## src/rtl/merlin_mem_arbiter.sv

```systemverilog
// -----------------------------------------------------------------------------
// merlin_mem_arbiter
//
// Shares one memory target between the Merlin core's instruction and data
// ports. Each cycle one requester is granted and its request is forwarded
// combinationally to the memory port. Every accepted request records its
// origin in an in-order tag FIFO, so each response is steered back to the
// port that issued it.
//
// Ports
//   clk_i, resetn_i        clock, synchronous active-low reset
//   ireq*_i / ireqready_o  instruction request (always a 32-bit read)
//   irsp*_o / irspready_i  instruction response
//   dreq*_i / dreqready_o  data request (read or write, byte/half/word)
//   drsp*_o / drspready_i  data response
//   mreq*_o / mreqready_i  memory request
//   mrsp*_i / mrspready_o  memory response
//   unexp_rsp_o            sticky: a response arrived with nothing outstanding
//
// Configuration
//   MERLIN_ARB_RR_EN  defined   : round-robin between the two ports
//                     undefined : fixed priority, data port wins
// -----------------------------------------------------------------------------
module merlin_mem_arbiter #(
    parameter int C_FIFO_DEPTH_LOG2 = 2
) (
    input  logic        clk_i,
    input  logic        resetn_i,
    output logic        ireqready_o,
    input  logic        ireqvalid_i,
    input  logic [31:0] ireqaddr_i,
    input  logic        irspready_i,
    output logic        irspvalid_o,
    output logic        irsprerr_o,
    output logic [31:0] irspdata_o,
    output logic        dreqready_o,
    input  logic        dreqvalid_i,
    input  logic        dreqwrite_i,
    input  logic [1:0]  dreqsize_i,
    input  logic [31:0] dreqaddr_i,
    input  logic [31:0] dreqdata_i,
    input  logic        drspready_i,
    output logic        drspvalid_o,
    output logic        drsprerr_o,
    output logic        drspwerr_o,
    output logic [31:0] drspdata_o,
    input  logic        mreqready_i,
    output logic        mreqvalid_o,
    output logic        mreqwrite_o,
    output logic [1:0]  mreqsize_o,
    output logic [31:0] mreqaddr_o,
    output logic [31:0] mreqdata_o,
    output logic        mrspready_o,
    input  logic        mrspvalid_i,
    input  logic        mrsprerr_i,
    input  logic        mrspwerr_i,
    input  logic [31:0] mrspdata_i,
    output logic        unexp_rsp_o
);

    localparam int unsigned DEPTH = 2 ** C_FIFO_DEPTH_LOG2;
    localparam logic [C_FIFO_DEPTH_LOG2:0] FULL_CNT = {1'b1, {C_FIFO_DEPTH_LOG2{1'b0}}};
    localparam logic PORT_I = 1'b0;
    localparam logic PORT_D = 1'b1;

    logic                         en_q;      // low during reset and the cycle after
    logic                         lock_q, lock_d;
    logic                         grant_q;
    logic                         unexp_q, unexp_d;
    logic [DEPTH-1:0]             tag_q;
    logic [C_FIFO_DEPTH_LOG2-1:0] wptr_q, rptr_q;
    logic [C_FIFO_DEPTH_LOG2:0]   count_q, count_d;
`ifdef MERLIN_ARB_RR_EN
    logic                         rr_q;      // port that wins the next contested cycle
`endif

    logic sel, sel_valid, can_issue, push, pop, fifo_full, fifo_empty, head;

    always_comb begin
        fifo_full  = (count_q == FULL_CNT);
        fifo_empty = (count_q == '0);
        head       = tag_q[rptr_q];

        // A stalled request keeps its grant so the memory sees a stable request.
        if (lock_q) begin
            sel = grant_q;
        end else if (ireqvalid_i && dreqvalid_i) begin
`ifdef MERLIN_ARB_RR_EN
            sel = rr_q;
`else
            sel = PORT_D;
`endif
        end else begin
            sel = dreqvalid_i ? PORT_D : PORT_I;
        end

        sel_valid   = (sel == PORT_D) ? dreqvalid_i : ireqvalid_i;
        can_issue   = en_q & ~fifo_full;
        mreqvalid_o = can_issue & sel_valid;
        ireqready_o = can_issue & mreqready_i & (sel == PORT_I);
        dreqready_o = can_issue & mreqready_i & (sel == PORT_D);

        if (sel == PORT_D) begin
            mreqwrite_o = dreqwrite_i;
            mreqsize_o  = dreqsize_i;
            mreqaddr_o  = dreqaddr_i;
            mreqdata_o  = dreqdata_i;
        end else begin
            mreqwrite_o = 1'b0;
            mreqsize_o  = 2'd2;
            mreqaddr_o  = ireqaddr_i;
            mreqdata_o  = '0;
        end

        push = mreqvalid_o & mreqready_i;

        // With nothing outstanding the response is accepted and dropped.
        mrspready_o = en_q & (fifo_empty | ((head == PORT_D) ? drspready_i : irspready_i));
        irspvalid_o = en_q & ~fifo_empty & (head == PORT_I) & mrspvalid_i;
        drspvalid_o = en_q & ~fifo_empty & (head == PORT_D) & mrspvalid_i;
        pop         = mrspvalid_i & mrspready_o & ~fifo_empty;

        irsprerr_o = mrsprerr_i;
        irspdata_o = mrspdata_i;
        drsprerr_o = mrsprerr_i;
        drspwerr_o = mrspwerr_i;
        drspdata_o = mrspdata_i;

        lock_d  = mreqvalid_o & ~mreqready_i;
        unexp_d = unexp_q | (en_q & fifo_empty & mrspvalid_i);
        count_d = count_q;
        if (push && !pop) count_d = count_q + 1'b1;
        if (pop && !push) count_d = count_q - 1'b1;

        unexp_rsp_o = unexp_q;
    end

    always_ff @(posedge clk_i) begin
        if (!resetn_i) begin
            en_q    <= 1'b0;
            lock_q  <= 1'b0;
            grant_q <= PORT_D;
            unexp_q <= 1'b0;
            tag_q   <= '0;
            wptr_q  <= '0;
            rptr_q  <= '0;
            count_q <= '0;
`ifdef MERLIN_ARB_RR_EN
            rr_q    <= PORT_D;
`endif
        end else begin
            en_q    <= 1'b1;
            lock_q  <= lock_d;
            unexp_q <= unexp_d;
            count_q <= count_d;
            if (mreqvalid_o) grant_q <= sel;
            if (push) begin
                tag_q[wptr_q] <= sel;
                wptr_q        <= wptr_q + 1'b1;
`ifdef MERLIN_ARB_RR_EN
                rr_q          <= ~sel;
`endif
            end
            if (pop) rptr_q <= rptr_q + 1'b1;
        end
    end

endmodule
```

## config.mk

```make
export PLATFORM = ihp-sg13g2
export DESIGN_NAME = merlin_mem_arbiter
export DESIGN_NICKNAME = d
export VERILOG_FILES = /design/src/rtl/merlin_mem_arbiter.sv
export SDC_FILE = /design/constraint.sdc
export NUM_CORES = 1
export LEC_CHECK = 0
export BUFFER_PORTS_ARGS = -buffer_cell sg13g2_buf_4
export CAP_MARGIN = 30
export CORE_UTILIZATION = 33
export DETAILED_ROUTE_END_ITERATION = 12
export GPL_TIMING_DRIVEN = 0
export PLACE_DENSITY = 0.92
export SKIP_CTS_REPAIR_TIMING = 1
export SLEW_MARGIN = 20
export SYNTH_ARGS = -nofsm -noshare
export SYNTH_HDL_FRONTEND = slang
export SYNTH_SLANG_ARGS = --single-unit
```

## constraint.sdc

```tcl
create_clock -name clk_i -period 1.4 [get_ports clk_i]
set_input_delay 0.14 -clock clk_i [delete_from_list [all_inputs] [get_ports clk_i]]
set_output_delay 0.14 -clock clk_i [all_outputs]
set_load 0.005 [all_outputs]
```

==> impl_metrics.sql, run 1 <==
INSERT INTO impl_metrics (metric_group, metric, value, unit) VALUES
('run_status', 'run_status', 'finished, final reports clean', ''),
('placement', 'place.gp.congestion', '0.685', ''),
('clocking', 'clock_latency', '0.18', 'ns'),
('power', 'power.ir.vdd_worst', '0.00551', 'V'),
('die', 'n_tap_cell', '0', ''),
('placement', 'placement.cell_area', '6710', 'um^2'),
('job', 'number_of_max_capacitance_violations_reported', '0', ''),
('die', 'dieArea', '16800', 'um^2'),
('cells_and_area', 'fill_cells', '358', ''),
('detailed_routing', 'detailroute.via_count', '2449', ''),
('timing', 'setup_violations', '0', ''),
('timing', 'period_minus_slack', '1.32', 'ns'),
('detailed_routing', 'drt_wl_total', '16.8', 'mm'),
('cells_and_area', 'final_cell_mix', 'sg13g2_buf_4, sg13g2_buf_1, sg13g2_and2_1', ''),
('clocking', 'cts_buffer_depth', '2', ''),
('die', 'num_rows', '24', ''),
('cells_and_area', 'final_nets', '654', ''),
('clocking', 'cts.sinks', '15', ''),
('cells_and_area', 'final_layout_size_suffix_gt1_share', '52.3', '%'),
('setup_path', 'worstPathMaxFanout', '8', ''),
('timing', 'drv_fanout', '0', ''),
('setup_path', 'cp.required', '1.26', 'ns'),
('detailed_routing', 'residual_antenna_violating_net_count_after_detailed_routing', '0', ''),
('global_routing', 'grt.total_usage', '13.1', '%'),
('timing', 'finalHoldViolCount', '0', ''),
('timing', 'worst_slew_pin_slew', '0.288', 'ns'),
('placement', 'hpwl', '15.9', 'mm'),
('cells_and_area', 'insertedDiodeCount', '0', ''),
('power', 'power_per_cell_area', '235', 'nW/um^2'),
('setup_path', 'worstSetupStartpointType', 'register', ''),
('global_routing', 'grt_max_degree', '9', ''),
('setup_path', 'criticalPathCategory', 'reg -> out', ''),
('global_routing', 'antenna_violations_before_repair', '0', ''),
('die', 'ioPinCount', '282', ''),
('detailed_routing', 'drc', '0', ''),
('timing', 'timing.final.crit_share', '94.6', '%'),
('clocking', 'tritoncts_clock_tree', 'built', ''),
('power', 'total_leakage_power', '0.188', 'uW'),
('die', 'initial_core_util', '34.6', '%'),
('placement', 'post-place-ws', '-0.0403', 'ns'),
('global_routing', 'wire_length_of_the_first_global_routing_pass', '23.0', 'mm'),
('timing', 'slew_headroom', '88.5', '%'),
('clocking', 'number_of_buffers_created_by_cts', '5', ''),
('synthesis', 'synth_cell_types', '23', ''),
('clocking', 'cts_clk_pin_slew_worst_paths', '0.03', 'ns'),
('cells_and_area', 'leading_cell_type_in_the_layout_fill_and_taps_excluded', 'sg13g2_buf_4', ''),
('detailed_routing', 'routed_wire_length_per_instance', '32.8', 'um'),
('cells_and_area', 'postLayoutCoreUtil', '80.7', '%'),
('synthesis', 'synth.avg_cell_area', '12.8', 'um^2'),
('setup_path', 'cp_data_arrival_time', '1.18', 'ns'),
('global_routing', 'grt_pass1_vias', '2356', ''),
('timing', 'finalMaxSlewViolations', '0', ''),
('synthesis', 'postSynthRegisterBits', '15', ''),
('synthesis', 'synthesis.instances', '231', ''),
('hold_path', 'timing.hold.worst.class', 'in -> reg', ''),
('power', 'finalPower', '1620', 'uW'),
('synthesis', 'synth_sequential_area_ratio', '24.9', '%'),
('placement', 'numPortBuffers', '247', ''),
('synthesis', 'ys.warnings.count', '1', ''),
('cells_and_area', 'area_added_between_synthesis_and_finish', '133', '%'),
('die', 'die_height', '130', 'um'),
('clocking', 'cts_root_buf', 'sg13g2_buf_4', ''),
('timing', 'setup_total_negative_slack', '0', 'ns'),
('timing', 'max_clk_rate', '755', 'MHz'),
('clocking', 'cts_htree_levels', '2', ''),
('die', 'fp.dieW', '130', 'um'),
('timing', 'finalWorstSetupSlack', '0.0762', 'ns'),
('die', 'coreArea', '8530', 'um^2'),
('global_routing', 'gr-total-overflow', '0', ''),
('detailed_routing', 'drtPass1Iterations', '4', ''),
('timing', 'setup_clock_skew_after_layout', '0.000843', 'ns'),
('cells_and_area', 'post-route-cell-area', '6880', 'um^2'),
('setup_path', 'critical_path.endpoint_type', 'output pin', ''),
('detailed_routing', 'first_iter_violations', '148', ''),
('synthesis', 'synthesis.area', '2960', 'um^2'),
('detailed_routing', 'post_drt_via_cell_ratio', '4.78', '');
[metrics by stage]
| step | instances | hold WS [ns] |
|---|---|---|
| floorplan | 245 | 0.172 |
| global placement | 492 | 0.256 |
| detailed placement | 501 | 0.256 |
| CTS | 507 | 0.0686 |
| global route | 512 | 0.0627 |
| finish | 512 | 0.0713 |
[flip-flops by register name, indices dropped and copies added, names as in the netlist]
| signal | cells |
|---|---|
| lock_q | 1 |
| count_q | 3 |
| rptr_q | 2 |
| tag_q | 4 |
| en_q | 1 |
| grant_q | 1 |
| wptr_q | 2 |
| unexp_rsp_o | 1 |
[synthesized netlist by cell type]
library cell     number  share of area (%)
sg13g2_buf_1         75                 18
sg13g2_and2_1        41                 13
sg13g2_mux2_1        40                 25
sg13g2_dfrbpq_1      15                 25
sg13g2_nor2_1        12                2.9
sg13g2_inv_1          7                1.3
sg13g2_nor3_1         6                1.8
sg13g2_o21ai_1        5                1.5
sg13g2_xnor2_1        5                2.5
sg13g2_a21oi_1        4                1.2
sg13g2_nand3_1        4                1.2
sg13g2_nand2_1        3               0.74
sg13g2_or2_1          3               0.92
sg13g2_nor2b_1        2               0.61
sg13g2_buf_8          1               0.80
sg13g2_inv_4          1               0.37
sg13g2_mux4_1         1                1.3
sg13g2_nand2b_1       1               0.31
sg13g2_nand3b_1       1               0.43
sg13g2_nor3_2         1               0.55
sg13g2_nor4_1         1               0.37
sg13g2_or3_1          1               0.43
sg13g2_tiehi          1               0.25
[critical path: stages (launching register included)]
cell and delay [ns]:
sg13g2_dfrbpq_2 0.20, sg13g2_mux2_1 0.16, sg13g2_buf_8 0.08, sg13g2_buf_4 0.11, sg13g2_buf_8 0.08, sg13g2_buf_4 0.12
sg13g2_mux2_1 0.17, sg13g2_buf_4 0.08
[per-layer routing]
| metal | wire, um | part of all wire, % | up-vias | global-route usage (%) |
|---|---|---|---|---|
| Metal1 | - | - | 1240 | - |
| Metal2 | 9120 | 54 | 1149 | 33.2 |
| Metal3 | 7270 | 43 | 60 | 20.2 |
| Metal4 | 396 | 2.4 | 0 | 0.692 |
| Metal5 | 0 | 0 | - | 0 |
[cell families (layout without fill, tap and decap cells)]
kind of cell	count (synthesis)	in the layout	share of synthesized area, %
buffers and inverters	84	351	20.9
AND/OR/NAND/NOR	76	76	23.0
multiplexers	41	41	25.8
flip-flops	15	15	24.9
AO/OA/AOI/OAI	9	9	2.76
XOR/XNOR	5	5	2.46
other	1	15	0.246
[worst paths after layout]
kind         cells past startpoint                     end  slack (ns)               startpoint
max reg2reg                      7   tag_q[3]$_SDFFE_PN0P_        0.10  count_q[1]$_SDFFE_PN0P_
min                              1            en_q$_DFF_P_        0.07                 resetn_i
max                              7          mreqaddr_o[23]        0.08        lock_q$_SDFF_PN0_
min reg2reg                      2  unexp_rsp_o$_SDFF_PN0_        0.30   unexp_rsp_o$_SDFF_PN0_
[power by group]
| part | internal (uW) | switching (uW) | total (uW) |
|---|---|---|---|
| clock | 133 | 96.1 | 229 |
| sequential | 602 | 12.5 | 615 |
| combinational | 522 | 252 | 774 |
[cell type report]
type	instances	area, um^2	area share [%]
repair buffers	261	3720	54.1
multi-input cells	131	1600	23.2
flip-flops and latches	15	738	10.7
plain buffers	76	586	8.51
tie cells	15	109	1.58
clock buffers	5	72.6	1.05
inverters	8	49.0	0.712
clock inverters	1	5.44	0.0791
Power figures use the tool's default switching activity.
==> inputs of run 2 (changes only) <==
--- a/config.mk
+++ b/config.mk
@@ -9,7 +9,6 @@
 export CAP_MARGIN = 30
 export CORE_UTILIZATION = 33
 export DETAILED_ROUTE_END_ITERATION = 12
-export GPL_TIMING_DRIVEN = 0
 export PLACE_DENSITY = 0.92
 export SKIP_CTS_REPAIR_TIMING = 1
 export SLEW_MARGIN = 20
==> run 2 against run 1 <==
- core utilization decreased by 18 points
- clock power is 2% higher
- critical path depth is 2 lower
- sequential cell count unchanged
- wire length down 30%
- global-route usage is 3.6 points lower
- final area shrank 23%
- sequential share of layout area is 3.1 points higher
- worst setup slack gained 0.031 ns
- largest cell class unchanged
==> impl_metrics.sql, run 2 (same netlist as run 1, synthesis figures left out) <==
INSERT INTO impl_metrics (metric_group, metric, value, unit) VALUES
('run_status', 'run_status', 'finished, final reports clean', ''),
('setup_path', 'timing.reg2reg.worst_path_depth', '6', ''),
('die', 'ioPinCount', '282', ''),
('cells_and_area', 'top_register', 'tag_q', ''),
('hold_path', 'min-delay-start', 'resetn_i', ''),
('cells_and_area', 'insertedDiodeCount', '0', ''),
('die', 'coreArea', '8530', 'um^2'),
('global_routing', 'grt_max_degree', '9', ''),
('timing', 'slew_headroom', '89.2', '%'),
('timing', 'worst_slew_pin_slew', '0.270', 'ns'),
('cells_and_area', 'final_layout_size_suffix_gt1_share', '51.4', '%'),
('clocking', 'cts_buffer_depth', '2', ''),
('power', 'power.ir.vdd_worst', '0.00135', 'V'),
('timing', 'finalMaxSlewViolations', '0', ''),
('timing', 'rsz_0062_raised_after_global_routing', 'false', ''),
('job', 'number_of_max_capacitance_violations_reported', '0', ''),
('clocking', 'cts_clk_pin_slew_worst_paths', '0.04', 'ns'),
('detailed_routing', 'routed_wire_length_per_instance', '31.8', 'um'),
('timing', 'setup_clock_skew_after_layout', '0.00447', 'ns'),
('die', 'dieArea', '16800', 'um^2'),
('setup_path', 'critical_path.startpoint', 'lock_q$_SDFF_PN0_', ''),
('setup_path', 'r2r_setup_slack', '0.13', 'ns'),
('detailed_routing', 'drt_wl_total', '11.8', 'mm'),
('clocking', 'cts.sinks', '15', ''),
('timing', 'timing.final.crit_share', '92.3', '%'),
('cells_and_area', 'fill_cells', '435', ''),
('die', 'initial_core_util', '34.6', '%'),
('die', 'n_tap_cell', '0', ''),
('setup_path', 'criticalPathCategory', 'reg -> out', ''),
('setup_path', 'cp.required', '1.26', 'ns'),
('setup_path', 'worstSetupStartpointType', 'register', ''),
('clocking', 'cts_htree_levels', '2', ''),
('hold_path', 'timing.hold.worst.class', 'in -> reg', ''),
('setup_path', 'cp_data_arrival_time', '1.15', 'ns'),
('detailed_routing', 'post_drt_via_cell_ratio', '5.08', ''),
('timing', 'setup_violations', '0', ''),
('timing', 'period_minus_slack', '1.29', 'ns'),
('placement', 'post-place-ws', '0.148', 'ns'),
('timing', 'drv_fanout', '0', ''),
('global_routing', 'wire_length_of_the_first_global_routing_pass', '16.8', 'mm'),
('cells_and_area', 'largest_reg_flops', '4', ''),
('die', 'fp.dieW', '130', 'um'),
('cells_and_area', 'largest_regs', 'tag_q x4, count_q x3', ''),
('placement', 'hpwl', '10.9', 'mm'),
('clocking', 'number_of_buffers_created_by_cts', '5', ''),
('cells_and_area', 'leading_cell_type_in_the_layout_fill_and_taps_excluded', 'sg13g2_buf_4', ''),
('clocking', 'clock_latency', '0.18', 'ns'),
('placement', 'numPortBuffers', '180', ''),
('power', 'finalPower', '1420', 'uW'),
('detailed_routing', 'first_iter_violations', '75', ''),
('timing', 'setup_total_negative_slack', '0', 'ns'),
('global_routing', 'gr-total-overflow', '0', ''),
('setup_path', 'critical_path.reg2reg.endpoint', 'count_q[2]$_SDFFE_PN0P_', ''),
('cells_and_area', 'area_added_between_synthesis_and_finish', '79.6', '%'),
('placement', 'place.gp.congestion', '0.600', ''),
('global_routing', 'grt_pass1_vias', '1954', ''),
('global_routing', 'antenna_violations_before_repair', '0', ''),
('clocking', 'tritoncts_clock_tree', 'built', ''),
('setup_path', 'critical_path.endpoint_type', 'output pin', ''),
('clocking', 'cts_root_buf', 'sg13g2_buf_4', ''),
('power', 'total_leakage_power', '0.262', 'uW'),
('power', 'power_per_cell_area', '268', 'nW/um^2'),
('cells_and_area', 'final_cell_mix', 'sg13g2_buf_4, sg13g2_and2_1, sg13g2_mux2_1', ''),
('hold_path', 'hold_end', 'en_q$_DFF_P_', ''),
('timing', 'max_clk_rate', '774', 'MHz'),
('setup_path', 'worstPathMaxFanout', '8', ''),
('die', 'die_height', '130', 'um'),
('detailed_routing', 'detailroute.via_count', '1879', ''),
('die', 'num_rows', '24', ''),
('hold_path', 'min_delay_path_depth', '1', ''),
('detailed_routing', 'drc', '0', ''),
('detailed_routing', 'drtPass1Iterations', '4', ''),
('cells_and_area', 'final_nets', '512', ''),
('global_routing', 'grt.total_usage', '9.47', '%'),
('timing', 'finalWorstSetupSlack', '0.107', 'ns'),
('detailed_routing', 'residual_antenna_violating_net_count_after_detailed_routing', '0', ''),
('timing', 'finalHoldViolCount', '0', ''),
('setup_path', 'regToRegStartpoint', 'rptr_q[0]$_SDFFE_PN0P_', '');
## run 2: how the worst max path moves through the flow
| stage | endpoint | slack (ns) | cells after the start |
|---|---|---|---|
| floorplan | count_q[2]$_SDFFE_PN0P_ | 0.19 | 6 |
| global route | dreqready_o | 0.03 | 6 |
| CTS | mreqaddr_o[16] | 0.05 | 5 |
| detailed placement | count_q[2]$_SDFFE_PN0P_ | 0.15 | 6 |
| global placement | count_q[2]$_SDFFE_PN0P_ | 0.23 | 6 |
| finish | mreqaddr_o[17] | 0.11 | 5 |
## run 2: final cells by class
class / instances / area (um^2) / share of cell area, %
timing repair buffer: 195 / 2740 / 51.6
clock buffer: 5 / 72.6 / 1.37
multi-input combinational: 131 / 1600 / 30.1
inverter: 8 / 49.0 / 0.923
clock inverter: 1 / 5.44 / 0.103
sequential: 15 / 735 / 13.8
tie: 15 / 109 / 2.05
## run 2: stage by stage
step	util [%]	instances	hold WS, ns	instance area, um^2
6_report	62.2	370	0.0697	5310
5_1_grt	62.2	370	0.0592	5310
4_1_cts	62.2	370	0.0598	5310
2_1_floorplan	-	245	0.172	3060
3_5_place_dp	61.3	364	0.259	5230
3_3_place_gp	61.3	364	0.261	5230
## run 2: where the power goes
| group | total, uW | switching (uW) | internal, uW |
|---|---|---|---|
| Sequential | 614 | 12.7 | 601 |
| Clock | 233 | 101 | 133 |
| Combinational | 574 | 182 | 393 |
| Total | 1420 | 295 | 1130 |
## run 2: per-layer routing
| layer | wire length, um | track usage (%) |
|---|---|---|
| Metal3 | 4550 | 13.1 |
| Metal2 | 6940 | 25.5 |
| Metal5 | 0 | 0 |
| Metal4 | 287 | 1.05 |
## run 2: worst max-delay path, cell delays in order (launching register included)
cell	delay [ns]
sg13g2_dfrbpq_1	0.21
sg13g2_mux2_2	0.25
sg13g2_buf_8	0.11
sg13g2_buf_1	0.14
sg13g2_mux2_1	0.17
sg13g2_buf_4	0.09
==> inputs of run 3 (changes only) <==
--- a/config.mk
+++ b/config.mk
@@ -5,9 +5,11 @@
 export SDC_FILE = /design/constraint.sdc
 export NUM_CORES = 1
 export LEC_CHECK = 0
+export ABC_CLOCK_PERIOD_IN_PS = 1300
 export BUFFER_PORTS_ARGS = -buffer_cell sg13g2_buf_4
 export CAP_MARGIN = 30
 export CORE_UTILIZATION = 33
+export CTS_BUF_LIST = sg13g2_buf_16
 export DETAILED_ROUTE_END_ITERATION = 12
 export PLACE_DENSITY = 0.92
 export SKIP_CTS_REPAIR_TIMING = 1
==> constraint.sdc (replaced) <==
create_clock -name clk_i -period 1.3 [get_ports clk_i]
set_input_delay 0.13 -clock clk_i [delete_from_list [all_inputs] [get_ports clk_i]]
set_output_delay 0.13 -clock clk_i [all_outputs]
set_load 0.005 [all_outputs]
==> run 3 against run 2 <==
- sequential power increased by 7.5%
- cell count increased by 1.9%
- first-iteration DRC count increased by 17%
- highest routed layer unchanged
- total power increased by 42%
- hold slack improved by 0.043 ns
- critical endpoint is now count_q[2]$_SDFFE_PN0P_
- register-to-register slack got worse by 0.07 ns
- wire length decreased by 2.0%
==> impl_metrics.sql, run 3 (same netlist as run 1, synthesis figures left out) <==
INSERT INTO impl_metrics (metric_group, metric, value, unit) VALUES
('die', 'initial_core_util', '34.6', '%'),
('power', 'finalPower', '2020', 'uW'),
('setup_path', 'critical_path.endpoint_type', 'register', ''),
('detailed_routing', 'drtPass1Iterations', '4', ''),
('global_routing', 'antenna_violations_before_repair', '0', ''),
('power', 'total_leakage_power', '0.252', 'uW'),
('detailed_routing', 'metal4RoutedLength', '372', 'um'),
('placement', 'placement.cell_area', '5260', 'um^2'),
('timing', 'period_minus_slack', '1.24', 'ns'),
('detailed_routing', 'detailroute.via_count', '1899', ''),
('setup_path', 'regToRegStartpoint', 'rptr_q[0]$_SDFFE_PN0P_', ''),
('cells_and_area', 'final-seq-area', '735', 'um^2'),
('global_routing', 'grt_pass1_vias', '1962', ''),
('detailed_routing', 'post_drt_via_cell_ratio', '5.04', ''),
('setup_path', 'worstPathCellList', 'mux4_1, mux2_1, nand2_1, and2_1, a21oi_1, mux2_1', ''),
('hold_path', 'min-delay-start', 'resetn_i', ''),
('die', 'die_height', '130', 'um'),
('setup_path', 'path_common_cell', 'sg13g2_mux2_1', ''),
('clocking', 'cts_root_buf', 'sg13g2_buf_16', ''),
('setup_path', 'criticalPathCategory', 'reg -> reg', ''),
('placement', 'numPortBuffers', '180', ''),
('setup_path', 'critical_path.startpoint', 'rptr_q[0]$_SDFFE_PN0P_', ''),
('global_routing', 'gr-total-overflow', '0', ''),
('detailed_routing', 'drc', '0', ''),
('detailed_routing', 'residual_antenna_violating_net_count_after_detailed_routing', '0', ''),
('die', 'fp.dieW', '130', 'um'),
('detailed_routing', 'drt_wl_total', '11.6', 'mm'),
('timing', 'drv_fanout', '0', ''),
('hold_path', 'timing.hold.worst.class', 'in -> reg', ''),
('setup_path', 'cp.required', '1.31', 'ns'),
('cells_and_area', 'final_cell_mix', 'sg13g2_buf_4, sg13g2_and2_1, sg13g2_mux2_1', ''),
('power', 'power.ir.vdd_worst', '0.00412', 'V'),
('global_routing', 'wire_length_of_the_first_global_routing_pass', '16.4', 'mm'),
('timing', 'setup_violations', '0', ''),
('cells_and_area', 'insertedDiodeCount', '0', ''),
('clocking', 'cts_htree_levels', '2', ''),
('power', 'share_seq_of_total_power', '32.7', '%'),
('clocking', 'cts.sinks', '15', ''),
('setup_path', 'cp_data_arrival_time', '1.25', 'ns'),
('global_routing', 'grt.total_usage', '9.09', '%'),
('timing', 'worst_slew_pin_slew', '0.212', 'ns'),
('timing', 'timing.final.crit_share', '95.3', '%'),
('setup_path', 'worstPathMaxFanout', '4', ''),
('clocking', 'number_of_buffers_created_by_cts', '5', ''),
('timing', 'setup_clock_skew_after_layout', '0.000807', 'ns'),
('power', 'pwr-share-comb', '31.1', '%'),
('die', 'n_tap_cell', '0', ''),
('detailed_routing', 'routedLengthmetal2', '6.50', 'mm'),
('cells_and_area', 'fill_cells', '428', ''),
('cells_and_area', 'final_nets', '519', ''),
('cells_and_area', 'largest_reg_flops', '4', ''),
('clocking', 'tritoncts_clock_tree', 'built', ''),
('detailed_routing', 'metal3WireLength', '4.68', 'mm'),
('power', 'power.share.switching', '18.9', '%'),
('power', 'switchingPower', '383', 'uW'),
('cells_and_area', 'multi_input_area', '1600', 'um^2'),
('detailed_routing', 'first_iter_violations', '88', ''),
('timing', 'max_clk_rate', '807', 'MHz'),
('cells_and_area', 'postLayoutCoreUtil', '64.6', '%'),
('cells_and_area', 'leading_cell_type_in_the_layout_fill_and_taps_excluded', 'sg13g2_buf_4', ''),
('run_status', 'run_status', 'finished, final reports clean', ''),
('job', 'number_of_max_capacitance_violations_reported', '0', ''),
('setup_path', 'critical_path.max_stage_delay', '0.27', 'ns'),
('die', 'dieArea', '16800', 'um^2'),
('timing', 'finalMaxSlewViolations', '0', ''),
('setup_path', 'crit_slowest_cell', 'sg13g2_mux4_1', ''),
('clocking', 'cts_clk_pin_slew_worst_paths', '0.02', 'ns'),
('timing', 'finalHoldViolCount', '0', ''),
('global_routing', 'grt_max_degree', '9', ''),
('placement', 'place.gp.congestion', '0.592', ''),
('die', 'num_rows', '24', ''),
('die', 'ioPinCount', '282', ''),
('cells_and_area', 'largest_regs', 'tag_q x4, count_q x3', ''),
('cells_and_area', 'top_register', 'tag_q', ''),
('die', 'coreArea', '8530', 'um^2'),
('clocking', 'cts_buffer_depth', '2', ''),
('power', 'power_per_cell_area', '367', 'nW/um^2'),
('placement', 'hpwl', '10.6', 'mm'),
('clocking', 'clock_latency', '0.13', 'ns'),
('detailed_routing', 'route.top_layer_used', 'Metal4', ''),
('timing', 'setup_total_negative_slack', '0', 'ns'),
('timing', 'rsz_0062_raised_after_global_routing', 'false', ''),
('power', 'cell_internal_pwr', '1640', 'uW'),
('power', 'pwr-share-clk', '36.2', '%'),
('cells_and_area', 'area_added_between_synthesis_and_finish', '86.7', '%'),
('cells_and_area', 'post-route-cell-area', '5520', 'um^2'),
('cells_and_area', 'final_layout_size_suffix_gt1_share', '50.9', '%'),
('setup_path', 'worstSetupStartpointType', 'register', ''),
('detailed_routing', 'routed_wire_length_per_instance', '30.6', 'um'),
('timing', 'slew_headroom', '91.5', '%');
[run 3: final cells by class]
class / instances / area share (%)
tie cells: 15 / 1.97
repair buffers: 202 / 50.6
flip-flops and latches: 15 / 13.3
multi-input cells: 131 / 29.0
clock inverters: 1 / 0.0987
inverters: 8 / 0.888
clock buffers: 5 / 4.11
[run 3: power groups by stage]
stage	sequential (uW)	clock, uW	combinational (uW)
after floorplan	663	0	253
after global placement	664	0	614
after detailed placement	665	0	626
after CTS	660	743	630
after global routing	662	762	671
final	660	733	629
[run 3: path summary, 6_finish.rpt]
path / to / slack [ns] / depth (start not counted)
setup / recovery: count_q[2]$_SDFFE_PN0P_ / 0.06 / 6
hold / removal: en_q$_DFF_P_ / 0.11 / 1
hold reg to reg: unexp_rsp_o$_SDFF_PN0_ / 0.29 / 2
setup reg to reg: count_q[2]$_SDFFE_PN0P_ / 0.06 / 6
[run 3: worst max-delay path, delay by kind of cell (launching register included)]
family	cells	cell delay, ns
compound gates	1	0.10
flops	1	0.19
mux	3	0.61
simple gates	2	0.21
[run 3: routing by layer]
layer	global-route usage, %	up-vias
Metal2	23.9	876
Metal5	0	-
Metal3	13.4	51
Metal1	-	972
Metal4	0.443	0
[run 3: per-stage QoR]
stage	hold WS (ns)	instances	worst slack, ns
final	0.113	377	0.0614
after global routing	0.110	377	0.000714
after CTS	0.106	375	-0.00564
after detailed placement	0.250	369	0.0938
after global placement	0.251	369	0.120
after floorplan	0.162	245	0.0950
